===== config.mk =====
export PLATFORM = asap7
export DESIGN_NAME = gpioemu_prime_ctl_flat
export DESIGN_NICKNAME = d
export VERILOG_FILES = /design/src/rtl/gpioemu_prime_ctl_if.sv /design/src/rtl/gpioemu_prime_ctl.sv /design/src/flat_wrapper.sv
export SDC_FILE = /design/constraint.sdc
export NUM_CORES = 2
export LEC_CHECK = 0
export ABC_AREA = 1
export ABC_CLOCK_PERIOD_IN_PS = 12380
export BUFFER_PORTS_ARGS = -buffer_cell BUFx2_ASAP7_75t_R
export CAP_MARGIN = 20
export CORE_MARGIN = 1.5
export CORE_UTILIZATION = 43
export CORNER = WC
export DETAILED_ROUTE_END_ITERATION = 7
export SYNTH_ARGS = -nofsm -noshare
export SYNTH_HDL_FRONTEND = slang
export SYNTH_SLANG_ARGS = --single-unit
export TNS_END_PERCENT = 10

===== constraint.sdc =====
# times in ps, capacitances in fF
create_clock -name clk -period 12380 [get_ports clk]
set_input_delay 1238 -clock clk [delete_from_list [all_inputs] [get_ports clk]]
set_output_delay 1238 -clock clk [all_outputs]
set_load 0.5 [all_outputs]

===== src/rtl/gpioemu_prime_ctl_if.sv =====
// CPU register bus for the GPIO emulator / prime engine: address, level strobes
// and the two data paths.
`timescale 1ns/1ps

interface gpioemu_prime_ctl_if;
    logic [15:0] saddress;
    logic        srd;
    logic        swr;
    logic [31:0] sdata_in;
    logic [31:0] sdata_out;

    modport master (output saddress, srd, swr, sdata_in, input sdata_out);
    modport slave  (input saddress, srd, swr, sdata_in, output sdata_out);
endinterface


===== src/rtl/gpioemu_prime_ctl.sv =====
// GPIO emulator with a trial-division prime engine: n-th prime or prime count
// up to N, with abort, done/error flags and a live primes-found counter.
`timescale 1ns/1ps

module gpioemu_prime_ctl #(
    parameter int unsigned N_WIDTH  = 10,
    parameter int unsigned MAX_N    = 1000,
    parameter logic [15:0] ADDR_N    = 16'h288,
    parameter logic [15:0] ADDR_CTRL = 16'h290,
    parameter logic [15:0] ADDR_W    = 16'h298,
    parameter logic [15:0] ADDR_CNT  = 16'h2A8,
    parameter logic [15:0] ADDR_S    = 16'h2A0
) (
    input  logic                 clk,
    input  logic                 n_reset,
    gpioemu_prime_ctl_if.slave   bus,
    input  logic [31:0]          gpio_in,
    input  logic                 gpio_latch,
    output logic [31:0]          gpio_out,
    output logic [31:0]          gpio_in_s_insp
);

    typedef enum logic [1:0] {
        IDLE  = 2'b00,
        CALC  = 2'b01,
        CHECK = 2'b11,
        FOUND = 2'b10
    } state_t;

    state_t             state;
    logic               srd_q, swr_q, latch_q;
    logic [N_WIDTH-1:0] n_reg;
    logic               mode;
    logic               done;
    logic               error;
    logic               flag;
    logic [31:0]        w_reg, cnt, cand, div_i;
    logic [31:0]        rd_data;

    logic        rd_edge, wr_edge, latch_edge;
    logic [31:0] wr_val, n_ext, i_sq, rem, cnt_inc, rd_mux;
    logic        wr_bad;
    logic        unused_sdata_bits;

    assign rd_edge    = bus.srd & ~srd_q;
    assign wr_edge    = bus.swr & ~swr_q;
    assign latch_edge = gpio_latch & ~latch_q;

    assign wr_val  = 32'(bus.sdata_in[N_WIDTH-1:0]);
    assign wr_bad  = (wr_val == 32'd0) || (wr_val > MAX_N);
    assign n_ext   = 32'(n_reg);
    assign i_sq    = div_i * div_i;
    assign rem     = cand % div_i;
    assign cnt_inc = cnt + 32'd1;

    assign unused_sdata_bits = ^bus.sdata_in[31:N_WIDTH];
    assign bus.sdata_out     = rd_data;

    // NOTE: every variable written in always_comb gets a default first, so no latch is inferred.
    always_comb begin
        rd_mux = 32'd0;
        case (bus.saddress)
            ADDR_N:    rd_mux = n_ext;
            ADDR_CTRL: rd_mux = {31'd0, mode};
            ADDR_W:    rd_mux = w_reg;
            ADDR_CNT:  rd_mux = cnt;
            ADDR_S:    rd_mux = {28'd0, error, done, state};
            default:   rd_mux = 32'd0;
        endcase
    end

    // NOTE: state uses non-blocking assignments; the bus-write code sits after
    // the FSM so a write in the same cycle overrides the step (last NBA wins).
    always_ff @(posedge clk) begin
        if (!n_reset) begin
            state          <= IDLE;
            srd_q          <= 1'b0;
            swr_q          <= 1'b0;
            latch_q        <= 1'b0;
            n_reg          <= '0;
            mode           <= 1'b0;
            done           <= 1'b0;
            error          <= 1'b0;
            flag           <= 1'b0;
            w_reg          <= 32'd0;
            cnt            <= 32'd0;
            cand           <= 32'd2;
            div_i          <= 32'd0;
            rd_data        <= 32'd0;
            gpio_out       <= 32'd0;
            gpio_in_s_insp <= 32'd0;
        end else begin
            srd_q    <= bus.srd;
            swr_q    <= bus.swr;
            latch_q  <= gpio_latch;
            gpio_out <= cnt;

            // Read mux samples the registers before any write of this cycle lands.
            if (rd_edge)
                rd_data <= rd_mux;
            if (latch_edge)
                gpio_in_s_insp <= gpio_in;

            case (state)
                IDLE: ;
                CALC: begin
                    if (mode && (cand > n_ext)) begin
                        w_reg <= cnt;
                        state <= FOUND;
                    end else begin
                        div_i <= 32'd2;
                        flag  <= 1'b1;
                        state <= CHECK;
                    end
                end
                CHECK: begin
                    // A cleared flag forces the exit one cycle after the divisor hit.
                    if ((i_sq > cand) || !flag) begin
                        if (flag) begin
                            cnt <= cnt_inc;
                            if (!mode && (cnt_inc == n_ext)) begin
                                w_reg <= cand;
                                state <= FOUND;
                            end else begin
                                cand  <= cand + 32'd1;
                                state <= CALC;
                            end
                        end else begin
                            cand  <= cand + 32'd1;
                            state <= CALC;
                        end
                    end else if (rem == 32'd0) begin
                        flag <= 1'b0;
                    end else begin
                        div_i <= div_i + 32'd1;
                    end
                end
                FOUND: begin
                    done  <= 1'b1;
                    state <= IDLE;
                end
                default: state <= IDLE;
            endcase

            if (wr_edge && (bus.saddress == ADDR_N)) begin
                if (wr_bad) begin
                    error <= 1'b1;
                end else begin
                    n_reg <= bus.sdata_in[N_WIDTH-1:0];
                    error <= 1'b0;
                    done  <= 1'b0;
                    cnt   <= 32'd0;
                    cand  <= 32'd2;
                    state <= CALC;
                end
            end

            if (wr_edge && (bus.saddress == ADDR_CTRL)) begin
                mode <= bus.sdata_in[0];
                if (bus.sdata_in[1]) begin
                    state <= IDLE;
                    done  <= 1'b0;
                end
            end
        end
    end

endmodule


===== src/flat_wrapper.sv =====
// flat-port wrapper written by rule: the top's interface ports become plain ports
module gpioemu_prime_ctl_flat 
#(
    parameter int unsigned N_WIDTH  = 10,
    parameter int unsigned MAX_N    = 1000,
    parameter logic [15:0] ADDR_N    = 16'h288,
    parameter logic [15:0] ADDR_CTRL = 16'h290,
    parameter logic [15:0] ADDR_W    = 16'h298,
    parameter logic [15:0] ADDR_CNT  = 16'h2A8,
    parameter logic [15:0] ADDR_S    = 16'h2A0
)
  (clk, n_reset, gpio_in, gpio_latch, gpio_out, gpio_in_s_insp, bus_saddress, bus_srd, bus_swr, bus_sdata_in, bus_sdata_out);
  gpioemu_prime_ctl_if bus_i ();
  input  logic clk;
  input  logic n_reset;
  input  logic [31:0] gpio_in;
  input  logic gpio_latch;
  output logic [31:0] gpio_out;
  output logic [31:0] gpio_in_s_insp;
  input wire logic [$bits(bus_i.saddress)-1:0] bus_saddress;
  input wire logic [$bits(bus_i.srd)-1:0] bus_srd;
  input wire logic [$bits(bus_i.swr)-1:0] bus_swr;
  input wire logic [$bits(bus_i.sdata_in)-1:0] bus_sdata_in;
  output wire logic [$bits(bus_i.sdata_out)-1:0] bus_sdata_out;
  assign bus_i.saddress = bus_saddress;
  assign bus_i.srd = bus_srd;
  assign bus_i.swr = bus_swr;
  assign bus_i.sdata_in = bus_sdata_in;
  assign bus_sdata_out = bus_i.sdata_out;
  gpioemu_prime_ctl #(.N_WIDTH(N_WIDTH), .MAX_N(MAX_N), .ADDR_N(ADDR_N), .ADDR_CTRL(ADDR_CTRL), .ADDR_W(ADDR_W), .ADDR_CNT(ADDR_CNT), .ADDR_S(ADDR_S)) u_core (.clk(clk), .n_reset(n_reset), .bus(bus_i), .gpio_in(gpio_in), .gpio_latch(gpio_latch), .gpio_out(gpio_out), .gpio_in_s_insp(gpio_in_s_insp));
endmodule

Word level (Yosys, flattened, before mapping). Cells that the tools add are included. W data, S select, Z words.

Bits in registers: 243. Input port bits: 85. Output and inout bits: 96. Logic and storage cells: 103.

Add/subtract/negate cells: 3. Multipliers: 1. Divide/modulo/power cells: 1. Order comparisons: 3. Eq/ne operators: 17. Multiplexer cells: 40. Bitwise operators: 7. Reduce and logical (&&, ||, !) cells: 15.

Operators with widths (count): $mux W32 (18); $pmux W32 S5 (1); $pmux W32 S2 (2); $add A32 B1 Y32 const B (3); $eq A16 B10 Y1 const B (5); $logic_not A32 Y1 (2); $eq A32 B10 Y1 (1); $gt A32 B10 Y1 (1); $gt A32 B32 Y1 (1); $mod A32 B32 Y32 (1); $mul A32 B32 Y32 (1); $mux W2 (7); $gt A10 B10 Y1 const B (1); $mux W1 (10); $ne A2 B1 Y1 const B (5); $reduce_and A4 Y1 (2); $ne A2 B2 Y1 const B (3); $pmux W2 S3 (1); $reduce_and A5 Y1 (1); $eq A2 B2 Y1 const B (2); $logic_and A1 B1 Y1 (4); $not A1 Y1 (4); $and A1 B1 Y1 (3); $eq A2 B1 Y1 const B (1); 5 further kinds (7).

Logic depth before layout (Yosys ltp).
Word-level depth: 11. Gate-level depth with buffers: 345. Gate-level depth less buffers: 316.

Least setup slack after synthesis. No wires, ideal clock.

Path kind: register to register. Start: register u_core.div_i[2]. End: register u_core.div_i[1]. Library setup time: 29.6 ps. Arrival: 11769.1 ps. Required time: 12350.4 ps. Slack: 581.3 ps. Stages on the path, launching flop included: 322. Path buffers: 38. Clock period less this slack: 11798.7 ps. Path through: DFFHQNx1 BUFx12f INVx2 BUFx12f BUFx12f BUFx2 BUFx2 BUFx2 BUFx2 BUFx8 BUFx6f FAx1 AND3x1 AND2x2 XOR2x2 INVx1 FAx1 INVx1 [... 286 more ...] INVx2 NAND2x1 NOR2x1 NAND2x1 OAI21x1 OAI21x1 NOR2x1 NAND2x1 NOR2x1 NAND2x1 NOR2x1 AOI21x1 OAI21x1 NAND2x2 BUFx6f BUFx12f OAI21x1 NOR2x2.

Word-level cells in the longest chain between the ends: 5. Elaborated cells on any way between the ends: 8. Those cells by class: mul: 1; div: 1; order compare: 1; eq/ne: 2; reduce/logical: 3.

RTL lines: start, declared (RTL line gpioemu_prime_ctl.sv:37) `logic [31:0] w_reg, cnt, cand, div_i;`; start signal, assigned (RTL line gpioemu_prime_ctl.sv:135) `div_i <= div_i + 32'd1;`; branches (longest 4 deep; another with $mod A32 B32 Y32); $reduce_and A4 Y1 (no source line) *.

Every way passes the cells marked *. A chain may end at the register's enable or synchronous reset.

Final worst setup path.
Start: register u_core.div_i[28]. End: register u_core.div_i[20].

The elaborated chain is that of the path after synthesis.

==> run metrics <==
Root Buffer Master=BUFx16f; final worst-path cycle share=96.4%; FMAX=approximately 84 MHz; Final Util=43.7%; Std-Cell Core Area=3200 µm²; Worst-path clk slew=21 ps; number of H-tree branching levels=1; area post-placement=1380 µm²; Die H=approximately 60 µm; post-cts hold buffer count=0; clk_skew=roughly 11 ps; Die ar.=3570 µm²; drt pass-1 iters=4; io pins=181; Global Route Usage Sum=12.7%; Synthesized Nets=13400; Setup Viol. Count Final=0; worst-case clock buffer depth=3; fin. max-slew vios=0; vias in the first global route=93500; most common cell after layout, fill and taps aside=INVx1; HPWL after DPL=around 32000 µm; CTS Buf Count=18; CTS tree=done; DR vias/cell=7.75; maxcap violations=0; via count=107000; antenna-violating nets left=0; Chip Width=59.7 µm; top_reg_cell synth=DFFHQNx1; critical path's most frequent cell=NAND2x1; nets@finish=13600; sequential area share after synthesis=5.12%; Port Buffers=~160; Synth Warn #=1; final hold violation count=0; Hold Path Class=flip-flop to flip-flop; fill cell count=18000; Netlist Area Pre-Place=approximately 1400 µm²; post-synthesis average cell area=0.106 µm²; Worst path max stage delay=~75 ps; remaining global-route overflow=0; CP max stage cell=XOR2x2; Unique masters post-synth=62; n_diodes=0; drt total wl=38800 µm; Routed wire per std cell=around 2.8 µm; P&R area growth vs syn=0.971%; Rows=209; CP Class=flip-flop to flip-flop; largest net degree at the start of global routing=between 80 and 90; Worst setup EP type=flip-flop; share of layout cells above drive strength 1=24.5%; CP startpoint kind=flip-flop; 1st-iter DRT viols=roughly 1400; Skew-Pair Late Insertion Delay=114 ps; required time of the critical path=~12000 ps; initial core utilization=43.3%; Async SR Flop Fraction=0%; Slew headroom=about an eighth; measured slew at the worst slew-check pin=around 280 ps; synthesized instance count=between 10000 and 15000; routability cong.=0.622; CTS sink cnt=243; most frequent cells in the layout=INVx1 (2222), NAND2x1 (1686), NOR2x1 (1646); first-pass GRT wire length=56200 µm; fin crit period=11937 ps; Max FO, Critical Path=26; Final Cell Area=approximately 1400 µm²; synthesis-stage register bit count=~240; RSZ-0062 raised after global routing=yes; Arrival @ worst endpoint=12028 ps; status=finished, final reports clean; drt drc=0
## critical path, delay by kind of cell (launching register included)
family	cells	cell delay, ps
adders and majority gates	7	380
xor gates and xnor gates	8	479
and+or+nand+nor	141	4713
AOI/OAI and AO/OA	91	3150
buffers and inverters	71	2887
DFF	1	73
## through the flow
step | hold WS, ps | instances | setup TNS, ps | setup slack (ps)
floorplan | 86.1 | 13000 | 0 | 581
global placement | 90.8 | 13700 | -664 | -42.9
detailed placement | 90.8 | 13700 | -1561 | -73.8
CTS | 92.3 | 13800 | 0 | 1.90
global route | 96.1 | 13900 | -313 | -23.3
finish | 92.0 | 13900 | 0 | 443
## worst paths after layout
kind                                                            from  cells past startpoint  slack (ps)                                    to
worst max register to register         u_core.div_i[28]$_SDFFE_PN0P_                    318         443         u_core.div_i[20]$_SDFFE_PN0P_
worst min-delay path            u_core.bus.sdata_out[2]$_SDFFE_PN0P_                      1          92  u_core.bus.sdata_out[2]$_SDFFE_PN0P_
worst max-delay path                   u_core.div_i[28]$_SDFFE_PN0P_                    318         443         u_core.div_i[20]$_SDFFE_PN0P_
worst min register to register  u_core.bus.sdata_out[2]$_SDFFE_PN0P_                      1          92  u_core.bus.sdata_out[2]$_SDFFE_PN0P_
## timing repair
action | 4_1_cts | 5_1_grt
cloned | 0 | 4
gates resized for setup | 3 | 67
hold endpoints to repair | 0 | 0
setup endpoints to repair | 32 | 33
pin swaps | 3 | 32
setup buffers | 10 | 93
## routing by layer
layer	vias to the layer above	global-route usage [%]	part of all wire, %	routed length (µm)
M1	41000	-	-	-
M2	60600	30.2	37	14500
M3	5500	27.2	50	19500
M4	431	2.46	11	4120
M5	9	1.17	1.7	666
M6	0	0	0.013	5
M7	-	0	0	0
## synthesized netlist by cell type (124+ instances only)
cell	n	area share (%)
BUFx6f	173	1.8
DFFHQNx1	243	5.1
NAND2x1	1701	11
NOR2x1	1655	10
AND2x2	446	2.8
OAI21x1	1275	11
XOR2x2	811	9.4
NOR3x1	187	2.2
OA21x2	274	2.0
INVx1	2234	7.1
AOI21x1	1198	10
NOR2x2	124	1.3
NAND3x1	467	5.4
AO21x1	326	2.1
AND3x1	228	1.4
FAx1	267	3.9
BUFx2	251	1.3
NAND2x2	185	1.9
## final cells by class
class                           instances  area (µm²)  area share, %
Timing Repair Buffer                  786        65.6           4.69
Tap cell                              629        18.3           1.31
Inverter                             2328         105           7.50
Clock inverter                          9        1.79          0.128
Multi-Input combinational cell       9853        1130           80.7
Clock buffer                           23        8.06          0.577
Sequential cell                       243        71.6           5.12
## logic make-up (layout without fill, tap and decap cells)
family	Yosys count	in the layout	synth area share, %
buffers and inverters	2941	3146	13.5
DFF	243	243	5.12
and+or+nand+nor	5194	5194	38.1
xor gates and xnor gates	930	930	10.8
AOI/OAI and AO/OA	3360	3360	27.6
adders and majority gates	369	369	4.90
Power is not shown: default switching activity piles up to over one toggle a cycle in this logic, so the estimate is an artifact.
